**config.mk**
```make
export PLATFORM = asap7
export DESIGN_NAME = ama_riscv_branch_compare_pipe
export DESIGN_NICKNAME = d
export VERILOG_FILES = /design/src/rtl/ama_riscv_branch_compare_pipe.sv
export SDC_FILE = /design/constraint.sdc
export NUM_CORES = 1
export LEC_CHECK = 0
export ABC_AREA = 1
export BUFFER_PORTS_ARGS = -buffer_cell BUFx2_ASAP7_75t_R
export CAP_MARGIN = 15
export CELL_PAD_IN_SITES_DETAIL_PLACEMENT = 0
export CELL_PAD_IN_SITES_GLOBAL_PLACEMENT = 2
export CORE_MARGIN = 1
export CORE_UTILIZATION = 38
export CORNER = TC
export DETAILED_ROUTE_END_ITERATION = 12
export PLACE_DENSITY = 0.88
export SLEW_MARGIN = 5
export SYNTH_ARGS = -nofsm -noshare
export SYNTH_HDL_FRONTEND = slang
export SYNTH_SLANG_ARGS = --single-unit
```
**constraint.sdc**
```tcl
# times in ps, capacitances in fF
create_clock -name clk -period 716 [get_ports clk]
set_input_delay 35.8 -clock clk [delete_from_list [all_inputs] [get_ports clk]]
set_output_delay 35.8 -clock clk [all_outputs]
set_load 2 [all_outputs]
```
**src/rtl/ama_riscv_branch_compare_pipe.sv**
```systemverilog
// ama_riscv_branch_compare_pipe: pipelined RV branch comparator (MSB chunk first) with valid/ready and flush
// Ports: clk, rst_n (async active-low), flush (sync clear of in-flight entries);
//        input side  in_valid/in_ready carrying in_funct3, in_a, in_b, in_tag;
//        output side out_valid/out_ready carrying out_eq, out_lt, out_taken, out_err, out_tag.
module ama_riscv_branch_compare_pipe #(
  parameter int XLEN   = 32,
  parameter int STAGES = 2,
  parameter int TAG_W  = 4
) (
  input  logic             clk,
  input  logic             rst_n,
  input  logic             flush,
  input  logic             in_valid,
  output logic             in_ready,
  input  logic [2:0]       in_funct3,
  input  logic [XLEN-1:0]  in_a,
  input  logic [XLEN-1:0]  in_b,
  input  logic [TAG_W-1:0] in_tag,
  output logic             out_valid,
  input  logic             out_ready,
  output logic             out_eq,
  output logic             out_lt,
  output logic             out_taken,
  output logic             out_err,
  output logic [TAG_W-1:0] out_tag
);
  localparam int CHUNK = XLEN / STAGES;
  logic [STAGES-1:0] v, adv, v_in, eq_in, lt_in, eq_n, lt_n, eq_q, lt_q;
  logic [2:0] f3_in [STAGES];
  logic [2:0] f3_q [STAGES];
  logic [TAG_W-1:0] tag_in [STAGES];
  logic [TAG_W-1:0] tag_q [STAGES];
  logic [XLEN-1:0] a_in [STAGES];
  logic [XLEN-1:0] b_in [STAGES];
  logic [XLEN-1:0] a_q [STAGES];
  logic [XLEN-1:0] b_q [STAGES];
  logic [XLEN-1:0] sign_flip;
  logic [2:0] f3_last;
  logic rdy_q, taken_q, err_q, err_d, taken_d;
  // Flipping both sign bits turns a signed compare into an unsigned one
  assign sign_flip = in_funct3[1] ? '0 : {1'b1, {(XLEN-1){1'b0}}};
  // rdy_q keeps in_ready low during reset and until the first edge after release
  assign in_ready = adv[0] && !flush && rdy_q;
  always_comb begin
    adv[STAGES-1] = !v[STAGES-1] || out_ready;
    for (int k = STAGES-2; k >= 0; k--) adv[k] = !v[k] || adv[k+1];
  end
  // Stage operands are kept left-aligned: each stage shifts out the chunk it consumed
  always_comb begin
    v_in[0]   = in_valid && in_ready;
    f3_in[0]  = in_funct3;
    tag_in[0] = in_tag;
    a_in[0]   = in_a ^ sign_flip;
    b_in[0]   = in_b ^ sign_flip;
    eq_in[0]  = 1'b1;
    lt_in[0]  = 1'b0;
    for (int k = 1; k < STAGES; k++) begin
      v_in[k]   = v[k-1];
      f3_in[k]  = f3_q[k-1];
      tag_in[k] = tag_q[k-1];
      a_in[k]   = a_q[k-1];
      b_in[k]   = b_q[k-1];
      eq_in[k]  = eq_q[k-1];
      lt_in[k]  = lt_q[k-1];
    end
    for (int k = 0; k < STAGES; k++) begin
      eq_n[k] = eq_in[k] ? a_in[k][XLEN-1 -: CHUNK] == b_in[k][XLEN-1 -: CHUNK] : 1'b0;
      lt_n[k] = eq_in[k] ? a_in[k][XLEN-1 -: CHUNK] < b_in[k][XLEN-1 -: CHUNK] : lt_in[k];
    end
  end
  assign f3_last = f3_in[STAGES-1];
  assign err_d   = f3_last[2:1] == 2'b01;
  // funct3[2] selects lt vs eq, funct3[0] inverts
  assign taken_d = !err_d && ((f3_last[2] ? lt_n[STAGES-1] : eq_n[STAGES-1]) ^ f3_last[0]);
  always_ff @(posedge clk or negedge rst_n) begin
    if (!rst_n) begin
      v       <= '0;
      eq_q    <= '0;
      lt_q    <= '0;
      rdy_q   <= 1'b0;
      taken_q <= 1'b0;
      err_q   <= 1'b0;
      for (int k = 0; k < STAGES; k++) begin
        f3_q[k]  <= '0;
        tag_q[k] <= '0;
        a_q[k]   <= '0;
        b_q[k]   <= '0;
      end
    end else begin
      rdy_q <= 1'b1;
      for (int k = 0; k < STAGES; k++) begin
        if (flush) v[k] <= 1'b0;
        else if (adv[k]) v[k] <= v_in[k];
        if (adv[k]) begin
          f3_q[k]  <= f3_in[k];
          tag_q[k] <= tag_in[k];
          eq_q[k]  <= eq_n[k];
          lt_q[k]  <= lt_n[k];
          a_q[k]   <= a_in[k] << CHUNK;
          b_q[k]   <= b_in[k] << CHUNK;
        end
      end
      if (adv[STAGES-1]) begin
        taken_q <= taken_d;
        err_q   <= err_d;
      end
    end
  end
  assign out_valid = v[STAGES-1];
  assign out_eq    = eq_q[STAGES-1];
  assign out_lt    = lt_q[STAGES-1];
  assign out_taken = taken_q;
  assign out_err   = err_q;
  assign out_tag   = tag_q[STAGES-1];
endmodule

```
# --- After elaboration in Yosys (flattened, before gate mapping) ---
# Cells that the tools add are included.
# W data, S select, Z words.
classes:
  n_lt_le_gt_ge: 2
  n_mux: 8
  n_reduce_logical: 12
  bitwise: 3
  n_eq_ne: 3
op_table:
  columns: ["cell", "count"]
  rows:
  - ["$xor A32 B32 Y32", 2]
  - ["$eq A16 B16 Y1", 2]
  - ["$lt A16 B16 Y1", 2]
  - ["$mux W32", 1]
  - ["$mux W1", 7]
  - ["$logic_and A1 B1 Y1", 4]
  - ["$logic_not A1 Y1", 4]
  - ["$reduce_bool A2 Y1", 2]
  - ["$eq A2 B1 Y1 const B", 1]
  - ["$logic_or A1 B1 Y1", 2]
  - ["$xor A1 B1 Y1", 1]
word_totals:
  word_cells: 42
  out_inout_bits: 10
  inputBits: 76
  register_bits: 52

# --- Logic depth before layout (Yosys ltp) ---
# Gate-level depths: netlist of the first run.
logic_depth:
  ltp_word: 8
  depth_mapped: 11

# --- Worst setup path before layout of the first run ---
# OpenSTA, ideal clock, no wires.
synth_timing:
  path_type: "register to register"
  from: "register a_q (netlist bit a_in[31])"
  to: "register taken_q, in the netlist out_taken"
  arrival_ps: 241.5
  path_slack_ps: 451.6
  setup_time_ps: 22.8
  stages_incl_launch_ff: 11
  t_required_ps: 693.2
  synth_period_minus_slack_ps: 264.4
  n_path_buf: 0
  cell_sequence: "DFFASRHQNx1 XOR2x1 NOR2x2 INVx3 NOR2x2 NAND2x2 NOR2x1 OAI21x1 AOI21x1 AND2x4 OAI21x1"
synth_between:
  elab_chain_cells: 5
  elab_cells_between_ends: 7
synth_rtl:
  columns: ["item", "line_no", "text"]
  rows:
  - ["from (decl)", "35", "logic [XLEN-1:0] a_q [STAGES];"]
  - ["from (signal, indexed assignment)", "99", "a_q[k] <= a_in[k] << CHUNK;"]
  - ["$lt A16 B16 Y1 or $eq A16 B16 Y1 (tied branches)", "68, 67", null]
  - ["$mux W1, on equally long branches", "68, 67", null]
  - ["$mux W1 *", "74", "assign taken_d = !err_d && ((f3_last[2] ? lt_n[STAGES-1] : eq_n[STAGES-1]) ^ f3_last[0]);"]
  - ["$xor A1 B1 Y1 *", "74", null]
  - ["$logic_and A1 B1 Y1 *", "74", null]
  - ["to (signal assigned)", "104", "taken_q <= taken_d;"]
  - ["to (decl)", "39", "logic rdy_q, taken_q, err_q, err_d, taken_d;"]
# Every way passes the cells marked *; elsewhere a longest branch is shown, timed or not.
# A chain may end at the register's enable or synchronous reset.

# --- Worst setup path in the final report of the first run ---
layout_timing:
  from: "register v[0]"
  to: "output in_ready"
layout_between:
  elab_chain_cells: 4
layout_rtl:
  columns: ["item", "line_no", "text"]
  rows:
  - ["from (decl)", "28", "logic [STAGES-1:0] v, adv, v_in, eq_in, lt_in, eq_n, lt_n, eq_q, lt_q;"]
  - ["from (signal, indexed assignment)", "93", "else if (adv[k]) v[k] <= v_in[k];"]
  - ["$logic_not A1 Y1", "46", "for (int k = STAGES-2; k >= 0; k--) adv[k] = !v[k] || adv[k+1];"]
  - ["$logic_or A1 B1 Y1", "46", null]
  - ["$logic_and A1 B1 Y1 (2 in a row)", "43", "assign in_ready = adv[0] && !flush && rdy_q;"]
  - ["to (decl)", "14", "output logic in_ready,"]
# Every way passes these cells.

==> metrics.md, run 1 <==
| Metric | Value |
|---|---|
| Outcome | `complete, no violations` |
| Fin. max-slew vios | `0` |
| Worst setup SP type | `register` |
| Most common cell after layout, fill and taps aside | `BUFx2` |
| Number of cells produced by synthesis | `339` |
| WL M4 | `62 µm` |
| H-tree levels | `2` |
| Routed len/inst | `1.455 µm` |
| CTS Buffer Depth | `2` |
| Ports | `86` |
| Wire length on M2 | `326 µm` |
| Core area | `117.8 µm²` |
| Worst slew pin tran | `235.0 ps` |
| Dpl ws | `328.4 ps` |
| Rows | `40` |
| Total power | `0.0001689 W` |
| DRC | `0` |
| Initial Util | `38.89%` |
| Worst-path clk slew | `28 ps` |
| Critical Path End Type | `primary output` |
| Setup Skew | `3.967 ps` |
| M3 wire length | `418 µm` |
| Die height | `12.98 µm` |
| P_leak | `38.23 nW` |
| Routed Antenna Nets | `0` |
| First-pass detailed-route iteration total | `4` |
| Port Buffers | `85` |
| Synth Register Bits | `52` |
| DR vias | `3345` |
| Final Cycle Share | `63.16%` |
| Fill cell count | `657` |
| Min-Delay Path Class | `input pin to register` |
| Ys Warns | `1` |
| Design Area, Final | `59.78 µm²` |
| Pwr/cell area | `2826 nW/µm²` |
| Pin count of the biggest net entering global routing | `55` |
| Minimum clock period after layout | `452.2 ps` |
| Worst-path maximum fanout | `54` |
| Unrepaired setup endpoints after global routing | `false` |
| Total global routing overflow | `0` |
| Setup CP Type | `register to primary output` |
| Ant. Diodes | `0` |
| Reg2reg setup slack | `311 ps` |
| DP Area | `55.96 µm²` |
| Register area | `19.71 µm²` |
| P&R area growth vs syn | `30.49%` |
| Mapped Area | `45.81 µm²` |
| Crit path DAT | `416 ps` |
| Total GRT Usage | `6.618%` |
| Gates resized, CTS repair | `0` |
| Final-stage net count | `591` |
| Clock sink count | `52` |
| Max Freq | `2.211 GHz` |
| Register area share after synthesis | `43.03%` |
| First-pass GRT wire length | `1478 µm` |
| Max Cap Viol | `0` |
| Iteration-0 DRC Markers | `40` |
| Die X | `12.98 µm` |
| Root buf cell | `BUFx4` |
| Fin. Hold Viols | `0` |
| Slew margin rel. | `26.57%` |
| CTS tree | `done` |
| Vias in the first global route | `3506` |
| DP HPWL | `662.7 µm` |
| Multi-input gate area | `22.69 µm²` |
| Worst setup margin | `263.8 ps` |
| WP data required | `680 ps` |
| Layout Cells excl Fill | `596` |
| Top Metal Used | `M5` |
| Die area | `168.5 µm²` |
| Post-CTS Setup Inserts | `0` |
| Most frequent cells in the layout | `128 x BUFx2, 54 x INVx1, 53 x TIEHIx1` |
| GPL Wtd Cong | `0.5262` |
| VDD IR-drop max | `1.518 mV` |
| Placed Instances | `547` |
| Total clock buffers created by CTS | `5` |
| Post-Syn Area per Cell | `0.1351 µm²` |
| Library cells used by synthesis | `34` |
| Layout cell share with drive strength beyond 1 | `35.08%` |
| Fin Setup TNS | `0 ps` |
| Vias/cell | `5.612` |
| Final wirelength | `867 µm` |
| Insertion delay to the later sink of the worst-skew pair | `58 ps` |
| Setup Viol. Count Final | `0` |
[state kept, by name (all words and copies together), names as in the netlist]
| signal | count |
|---|---|
| a_in | 16 |
| b_in | 16 |
| eq_q | 2 |
| f3_last | 3 |
| lt_q | 2 |
| out_err | 1 |
| out_tag | 4 |
| out_taken | 1 |
| rdy_q | 1 |
| tag_in | 4 |
| v | 2 |
[synthesized netlist by cell type, drive strengths merged]
cell | n | area [µm²]
AND2 | 6 | 0.6415
XOR2 | 4 | 0.6707
MAJ | 4 | 0.5249
AND4 | 2 | 0.2041
AOI21 | 13 | 1.516
OR2 | 1 | 0.08748
TIEHI | 1 | 0.04374
NOR3 | 2 | 0.3208
OA21 | 8 | 0.8165
AO22 | 2 | 0.2624
OR3 | 1 | 0.08748
AOI211 | 1 | 0.1750
DFFASRHQN | 52 | 19.71
BUF | 10 | 0.7436
OA22 | 2 | 0.2916
AND3 | 23 | 2.012
AO32 | 1 | 0.1166
OA211 | 1 | 0.1166
OAI22 | 2 | 0.2916
OAI21 | 15 | 1.750
AO21 | 46 | 4.024
AOI22 | 2 | 0.2916
XNOR2 | 13 | 2.100
NOR2 | 42 | 3.907
INV | 58 | 2.624
NAND2 | 27 | 2.479
[power breakdown]
part / switching [W] / total (W) / leakage (nW) / internal, W
logic: 0.0000238 / 0.0000473 / 28.1 / 0.0000235
registers: 0.00000414 / 0.0000757 / 9.20 / 0.0000716
clock network: 0.0000257 / 0.0000459 / 0.972 / 0.0000201
total: 0.0000537 / 0.000169 / 38.2 / 0.000115
[stage by stage]
stage / hold WS, ps / utilization, %
2_1_floorplan: 14.64 / -
3_3_place_gp: 56.73 / 47.50
3_5_place_dp: 56.95 / 47.50
4_1_cts: 9.899 / 50.74
5_1_grt: 7.934 / 50.74
6_report: 10.08 / 50.74
[timing repair]
action	4_1_cts	5_1_grt
hold endpoints to repair	41	0
hold buffers	41	0
setup endpoints to repair	0	0
[area by class of cell]
cell class	instances	area share [%]
tap	80	3.902
multi-input combinational	218	37.95
inverter	58	4.390
tie	53	3.878
sequential	52	32.98
clock buffer	8	1.390
timing repair buffer	127	15.51
[path summary, 6_finish.rpt]
path	from	to	cells past startpoint
setup / recovery	v[0]	in_ready	5
hold / removal	in_tag[3]	tag_in[3]	3
setup reg to reg	v[0]	eq_q[0]	6
hold reg to reg	eq_q[1]	eq_q[1]	1
max in group asynchronous	rst_n	a_in[29]	1
min in group asynchronous	rst_n	b_in[18]	1
[kinds of logic after synthesis]
logic type	synth area share, %
compound gates	21.07
xor+xnor	6.047
fa+ha+maj	1.146
buf+inv	7.352
flops	43.03
other cells	0.09548
simple gates	21.26
[worst max-delay path: stages (launching register included)]
cell and delay, ps:
DFFASRHQNx1 58, INVx1 63, AND2x4 57, INVx2 95
AND2x2 46, BUFx2 22
[layer usage]
metal | GRT usage (%) | vias to the layer above
M3 | 13.13 | 153
M2 | 14.40 | 1750
M1 | - | 1380
M7 | 0 | -
M6 | 0 | 0
M5 | 2.916 | 0
M4 | 2.106 | 62
Power figures use the tool's default switching activity.
==> inputs of run 2 (changes only) <==
ABC_AREA = 0   (was 1)
CORE_UTILIZATION = 35   (was 38)
PLACE_DENSITY = 0.82   (was 0.88)
clock period = 465 ps   (was 716 ps; I/O delays follow)
==> metrics.md, run 2 <==
| Metric | Value |
|---|---|
| Worst path most repeated cell | `OA211x2` |
| WL M4 | `59 µm (was 62 µm)` |
| Final wirelength | `879 µm (was 867 µm)` |
| P&R area growth vs syn | `39.32% (was 30.49%)` |
| M3 wire length | `400 µm (was 418 µm)` |
| Die height | `13.21 µm (was 12.98 µm)` |
| Clk pwr share | `27.6% (was 27.1%)` |
| Wire length on M2 | `361 µm (was 326 µm)` |
| H-tree levels | `2 (unchanged)` |
| GPL Wtd Cong | `0.5481 (was 0.5262)` |
| Internal Power | `0.0001820 W (was 0.0001152 W)` |
| Fill cell count | `689 (was 657)` |
| Total global routing overflow | `0 (unchanged)` |
| DR vias | `3485 (was 3345)` |
| Rows | `41 (was 40)` |
| Routed len/inst | `1.436 µm (was 1.455 µm)` |
| Crit-path max cell delay | `78 ps (was 95 ps)` |
| Async set or reset register ratio after synthesis | `100.0% (unchanged)` |
| DP HPWL | `673.6 µm (was 662.7 µm)` |
| Count leader, synth | `DFFASRHQNx1 (was INVx1)` |
| Yosys top cell by area | `DFFASRHQNx1 (unchanged)` |
| Post-CTS Setup Inserts | `0 (unchanged)` |
| Ports | `86 (unchanged)` |
| Final-stage net count | `605 (was 591)` |
| Pwr/cell area | `4260 nW/µm² (was 2826 nW/µm²)` |
| Top-area cell type share of the netlist area | `44.86% (was 43.03%)` |
| Setup Skew | `3.830 ps (was 3.967 ps)` |
| Min-Delay Path Class | `input pin to register (unchanged)` |
| Sequential power share | `45.2% (was 44.8%)` |
| Ys Warns | `1 (unchanged)` |
| Layout cell share with drive strength beyond 1 | `44.72% (was 35.08%)` |
| Max Cap Viol | `0 (unchanged)` |
| Total GRT Usage | `6.388% (was 6.618%)` |
| Register area share after synthesis | `44.86% (was 43.03%)` |
| Fin Setup TNS | `0 ps (unchanged)` |
| Register area | `19.71 µm² (unchanged)` |
| First-pass detailed-route iteration total | `4 (unchanged)` |
| Worst setup SP type | `register (unchanged)` |
| Number of cells produced by synthesis | `310 (was 339)` |
| Slowest cell on crit path | `DFFASRHQNx1 (was INVx2)` |
| Pin count of the biggest net entering global routing | `53 (was 55)` |
| Total clock buffers created by CTS | `5 (unchanged)` |
| Critical Path End Type | `register (was primary output)` |
| Routed Antenna Nets | `0 (unchanged)` |
| Comb pwr share | `27.2% (was 28.0%)` |
| CP Buf/Inv Count | `0 (was 3)` |
| Worst-path maximum fanout | `4 (was 54)` |
| Setup Viol. Count Final | `0 (unchanged)` |
| Multi-input gate area | `21.23 µm² (was 22.69 µm²)` |
| Ant. Diodes | `0 (unchanged)` |
| Crit path DAT | `376 ps (was 416 ps)` |
| Gates resized, CTS repair | `0 (unchanged)` |
| Insertion delay to the later sink of the worst-skew pair | `59 ps (was 58 ps)` |
| Setup CP Type | `register to register (was register to primary output)` |
| Outcome | `complete, no violations (unchanged)` |
| WP data required | `508 ps (was 680 ps)` |
| Final Cycle Share | `71.65%` |
| First-pass GRT wire length | `1503 µm (was 1478 µm)` |
| Most common cell after layout, fill and taps aside | `BUFx2 (unchanged)` |
| P_leak | `40.30 nW (was 38.23 nW)` |
| Port Buffers | `85 (unchanged)` |
| Clock sink count | `52 (unchanged)` |
| Minimum clock period after layout | `333.2 ps` |
| Worst-path clk slew | `27 ps (was 28 ps)` |
| Most frequent cells in the layout | `168 x BUFx2, 53 x TIEHIx1, 52 x DFFASRHQNx1 (was 128 x BUFx2, 54 x INVx1, 53 x TIEHIx1)` |
| Vias/cell | `5.694 (was 5.612)` |
| Synth Register Bits | `52 (unchanged)` |
| Post-Syn Area per Cell | `0.1418 µm² (was 0.1351 µm²)` |
| Top FF cell, synth | `DFFASRHQNx1 (unchanged)` |
| Sw Pwr | `0.00007882 W (was 0.00005367 W)` |
| Top Metal Used | `M5 (unchanged)` |
| Synth top area cells | `DFFASRHQNx1 45%, AO21x1 9.2%, NOR2x1 8.6% (was DFFASRHQNx1 43%, AO21x1 8.8%, NOR2x1 7.3%)` |
| Initial Util | `35.51% (was 38.89%)` |
| VDD IR-drop max | `1.806 mV (was 1.518 mV)` |
| Library cells used by synthesis | `32 (was 34)` |
| Fin. Hold Viols | `0 (unchanged)` |
| Vias in the first global route | `3545 (was 3506)` |
| Root buf cell | `BUFx4 (unchanged)` |
| Synth top cells by count | `52 x DFFASRHQNx1, 51 x INVx1, 46 x AO21x1 (was 54 x INVx1, 52 x DFFASRHQNx1, 46 x AO21x1)` |
| CP top delay family | `compound AO/OA/AOI/OAI gates (was buffers and inverters)` |
| Die area | `174.4 µm² (was 168.5 µm²)` |
| Hold Slack | `3.892 ps (was 10.08 ps)` |
| DRC | `0 (unchanged)` |
| Worst slew pin tran | `240.9 ps (was 235.0 ps)` |
| Slew margin rel. | `24.73% (was 26.57%)` |
| Iteration-0 DRC Markers | `63 (was 40)` |
| Cell chain of the critical path | `XNOR2x1, OA211x2, OA211x2, AO221x1, AO222x2, XOR2x2, AO22x2 (was INVx1, AND2x4, INVx2, AND2x2, BUFx2)` |
| Core area | `123.7 µm² (was 117.8 µm²)` |
| CTS tree | `done (unchanged)` |
| Mapped Area | `43.94 µm² (was 45.81 µm²)` |
| Max Freq | `3.002 GHz` |
| Unrepaired setup endpoints after global routing | `false (unchanged)` |
| Fin. max-slew vios | `0 (unchanged)` |
| Switching part of the total power | `30.22% (was 31.77%)` |
| CTS Buffer Depth | `2 (unchanged)` |
| Die X | `13.21 µm (was 12.98 µm)` |
==> run 2: cell families (layout without fill, tap and decap cells) <==
| kind of cell | count (synthesis) | after routing | share of synthesized area, % |
|---|---|---|---|
| DFF | 52 | 52 | 44.86 |
| other | 1 | 53 | 0.09954 |
| AOI/OAI and AO/OA | 90 | 90 | 22.16 |
| adders and majority gates | 5 | 5 | 1.493 |
| xor gates and xnor gates | 25 | 25 | 9.190 |
| and+or+nand+nor | 76 | 76 | 15.46 |
| buffers and inverters | 61 | 229 | 6.735 |
==> run 2: worst paths after layout <==
kind | startpoint | endpoint | slack, ps | cells after the start
setup / recovery | b_in[23] | out_taken | 132 | 7
hold / removal | flush | v[1] | 4 | 4
max in group asynchronous | rst_n | b_in[23] | 410 | 1
min in group asynchronous | rst_n | a_in[31] | 4 | 1
setup reg to reg | b_in[23] | out_taken | 132 | 7
hold reg to reg | out_err | out_err | 56 | 1
==> run 2: worst reg2reg max path: stages (launching register included) <==
cell and delay (ps):
DFFASRHQNx1 78, XNOR2x1 29, OA211x2 39, OA211x2 40
AO221x1 35, AO222x2 43, XOR2x2 34, AO22x2 21
==> run 2: stage by stage <==
stage	cells	area (µm²)	setup WS (ps)	power [W]	util [%]
detailed placement	522	54.40	138.0	0.0001807	43.96
floorplan	362	46.22	145.2	0.0001595	-
global placement	522	54.40	138.9	0.0001803	43.96
CTS	611	61.15	132.8	0.0002633	49.42
global route	612	61.22	125.5	0.0002713	49.48
finish	612	61.22	131.8	0.0002608	49.48
==> run 2: metal layers <==
metal | GRT usage, % | vias up
M7 | 0 | -
M6 | 0 | 0
M5 | 3.093 | 0
M4 | 2.237 | 49
M3 | 11.95 | 148
M2 | 14.34 | 1886
M1 | - | 1402
==> run 2: power groups by stage <==
stage	Clock [W]	Sequential, W	Combinational [W]
2_1_floorplan	0	0.000120	0.0000396
3_3_place_gp	0	0.000121	0.0000593
3_5_place_dp	0	0.000121	0.0000597
4_1_cts	0.0000742	0.000118	0.0000711
5_1_grt	0.0000777	0.000119	0.0000750
6_report	0.0000720	0.000118	0.0000709
==> run 2: what timing repair did <==
action	in CTS	in global routing
endpoints found under the hold margin	42	1
hold buffers	81	1
endpoints found under the setup margin	0	0
==> run 2: cell type report <==
type                            count  area share [%]
Tap cell                           82           3.906
Multi-Input combinational cell    196           34.67
Tie cell                           53           3.787
Timing Repair Buffer              170           20.41
Clock inverter                      1          0.1429
Sequential cell                    52           32.20
Inverter                           51           3.644
Clock buffer                        7           1.238
==> inputs of run 3 (changes only) <==
clock period = 340 ps   (was 465 ps; I/O delays follow)
==> metrics.md, run 3 (synthesized netlist as in run 2, its figures left out) <==
| Metric | Value |
|---|---|
| Outcome | `complete, no violations (unchanged)` |
| Reg2reg setup slack | `12 ps (was 132 ps)` |
| First-pass detailed-route iteration total | `2 (was 4)` |
| Insertion delay to the later sink of the worst-skew pair | `60 ps (was 59 ps)` |
| Clock sink count | `52 (unchanged)` |
| First-pass GRT wire length | `1489 µm (was 1503 µm)` |
| CP Buf/Inv Count | `0 (unchanged)` |
| DR vias | `3520 (was 3485)` |
| Total GRT Usage | `6.389% (was 6.388%)` |
| Minimum clock period after layout | `328.4 ps (was 333.2 ps)` |
| Crit-path max cell delay | `76 ps (was 78 ps)` |
| Crit path DAT | `374 ps (was 376 ps)` |
| Routed Antenna Nets | `0 (unchanged)` |
| Hold Slack | `0.03505 ps (was 3.892 ps)` |
| Port Buffers | `85 (unchanged)` |
| Slew margin rel. | `26.15% (was 24.73%)` |
| Worst path most repeated cell | `OA211x2 (unchanged)` |
| Critical path depth | `7 (unchanged)` |
| Rows | `41 (unchanged)` |
| Final wirelength | `875 µm (was 879 µm)` |
| Die height | `13.21 µm (unchanged)` |
| Final Cycle Share | `96.58% (was 71.65%)` |
| Fin. Hold Viols | `0 (unchanged)` |
| Pin count of the biggest net entering global routing | `53 (unchanged)` |
| Setup CP Type | `register to register (unchanged)` |
| Ant. Diodes | `0 (unchanged)` |
| Max Freq | `3.045 GHz (was 3.002 GHz)` |
| Vias in the first global route | `3485 (was 3545)` |
| Worst slew pin tran | `236.3 ps (was 240.9 ps)` |
| CTS Buffer Depth | `2 (unchanged)` |
| Slowest cell on crit path | `DFFASRHQNx1 (unchanged)` |
| H-tree levels | `2 (unchanged)` |
| Ports | `86 (unchanged)` |
| Worst-path clk slew | `30 ps (was 27 ps)` |
| Vias/cell | `5.705 (was 5.694)` |
| CTS tree | `done (unchanged)` |
| Worst setup margin | `11.62 ps (was 131.8 ps)` |
| Fin Setup TNS | `0 ps (unchanged)` |
| Worst setup SP type | `register (unchanged)` |
| Setup Skew | `4.574 ps (was 3.830 ps)` |
| Pwr/cell area | `5851 nW/µm² (was 4260 nW/µm²)` |
| VDD IR-drop max | `3.669 mV (was 1.806 mV)` |
| Critical Path End Type | `register (unchanged)` |
| Unrepaired setup endpoints after global routing | `false (unchanged)` |
| DRC | `0 (unchanged)` |
| Reg2Reg Depth | `7 (unchanged)` |
| Final-stage net count | `610 (was 605)` |
| Worst-path maximum fanout | `3 (was 4)` |
| Die area | `174.4 µm² (unchanged)` |
| Min-Delay Path Class | `input pin to async pin (was input pin to register)` |
| Post-CTS Setup Inserts | `0 (unchanged)` |
| Iteration-0 DRC Markers | `103 (was 63)` |
| RR Endpoint | `out_taken (unchanged)` |
| Hold_buf cts | `85 (was 81)` |
| Max Cap Viol | `0 (unchanged)` |
| Setup Viol. Count Final | `0 (unchanged)` |
| Cell chain of the critical path | `XNOR2x1, OA211x2, OA211x2, AO221x1, AO222x2, XOR2x2, AO22x2 (unchanged)` |
| Gates resized, CTS repair | `0 (unchanged)` |
| Core area | `123.7 µm² (unchanged)` |
| P_leak | `40.55 nW (was 40.30 nW)` |
| DP HPWL | `657.1 µm (was 673.6 µm)` |
| GPL Wtd Cong | `0.5486 (was 0.5481)` |
| P&R area growth vs syn | `40.15% (was 39.32%)` |
| Root buf cell | `BUFx4 (unchanged)` |
| Total global routing overflow | `0 (unchanged)` |
| Dpl ws | `16.20 ps (was 138.0 ps)` |
| Layout cell share with drive strength beyond 1 | `45.23% (was 44.72%)` |
| Routed len/inst | `1.418 µm (was 1.436 µm)` |
| WP data required | `386 ps (was 508 ps)` |
| CP top delay family | `compound AO/OA/AOI/OAI gates (unchanged)` |
| Most frequent cells in the layout | `170 x BUFx2, 53 x TIEHIx1, 52 x DFFASRHQNx1 (was 168 x BUFx2, 53 x TIEHIx1, 52 x DFFASRHQNx1)` |
| Total clock buffers created by CTS | `5 (unchanged)` |
| Die X | `13.21 µm (unchanged)` |
| R2R Path Start | `a_in[23] (was b_in[23])` |
| Most common cell after layout, fill and taps aside | `BUFx2 (unchanged)` |
| Fin. max-slew vios | `0 (unchanged)` |
| Initial Util | `35.51% (unchanged)` |
-- run 3: cell count changes in the layout (fill, tap and decap cells not counted) --
cell	change
BUFx3	+3
BUFx2	+2
BUFx10	+1
BUFx6f	-1
BUFx8	-1
INVx3	+1
-- run 3: how the worst max path moves through the flow --
stage,from,end
after floorplan,b_in[23],out_taken
after global placement,a_in[23],out_taken
after detailed placement,a_in[22],out_taken
after CTS,a_in[23],out_taken
after global routing,a_in[22],out_taken
final,a_in[23],out_taken
-- run 3: final cells by class --
cell class | count | area, µm²
Tie cell | 53 | 2.318
Timing Repair Buffer | 175 | 12.83
Sequential cell | 52 | 19.71
Inverter | 51 | 2.231
Fill cell | 691 | 62.15
Tap cell | 82 | 2.391
Clock inverter | 2 | 0.1604
Clock buffer | 6 | 0.7144
Multi-Input combinational cell | 196 | 21.23
-- run 3: worst register-to-register path: cells and delay by family (launching register included) --
| kind | cells | stage delay [ps] |
|---|---|---|
| flops | 1 | 76 |
| xor+xnor | 2 | 62 |
| compound gates | 5 | 178 |
-- run 3: through the flow --
step	std cells	total power [W]	instance area, µm²	utilization (%)
2_1_floorplan	362	0.0002182	46.22	-
3_3_place_gp	524	0.0002473	54.51	44.06
3_5_place_dp	524	0.0002480	54.51	44.06
4_1_cts	617	0.0003648	61.59	49.77
5_1_grt	617	0.0003749	61.59	49.77
6_report	617	0.0003603	61.59	49.77
-- run 3: routing by layer --
| metal | GRT usage [%] | wire (µm) |
|---|---|---|
| M7 | 0 | 0 |
| M6 | 0 | 0 |
| M5 | 3.116 | 56 |
| M4 | 2.169 | 73 |
| M3 | 11.59 | 384 |
| M2 | 14.83 | 361 |
-- run 3: power by group --
group | total, W | internal [W] | switching, W | leakage [nW]
combinational | 0.0000988 | 0.0000586 | 0.0000402 | 30.3
sequential | 0.000161 | 0.000150 | 0.0000103 | 9.20
clock | 0.000101 | 0.0000418 | 0.0000591 | 1.08
total | 0.000360 | 0.000251 | 0.000110 | 40.6
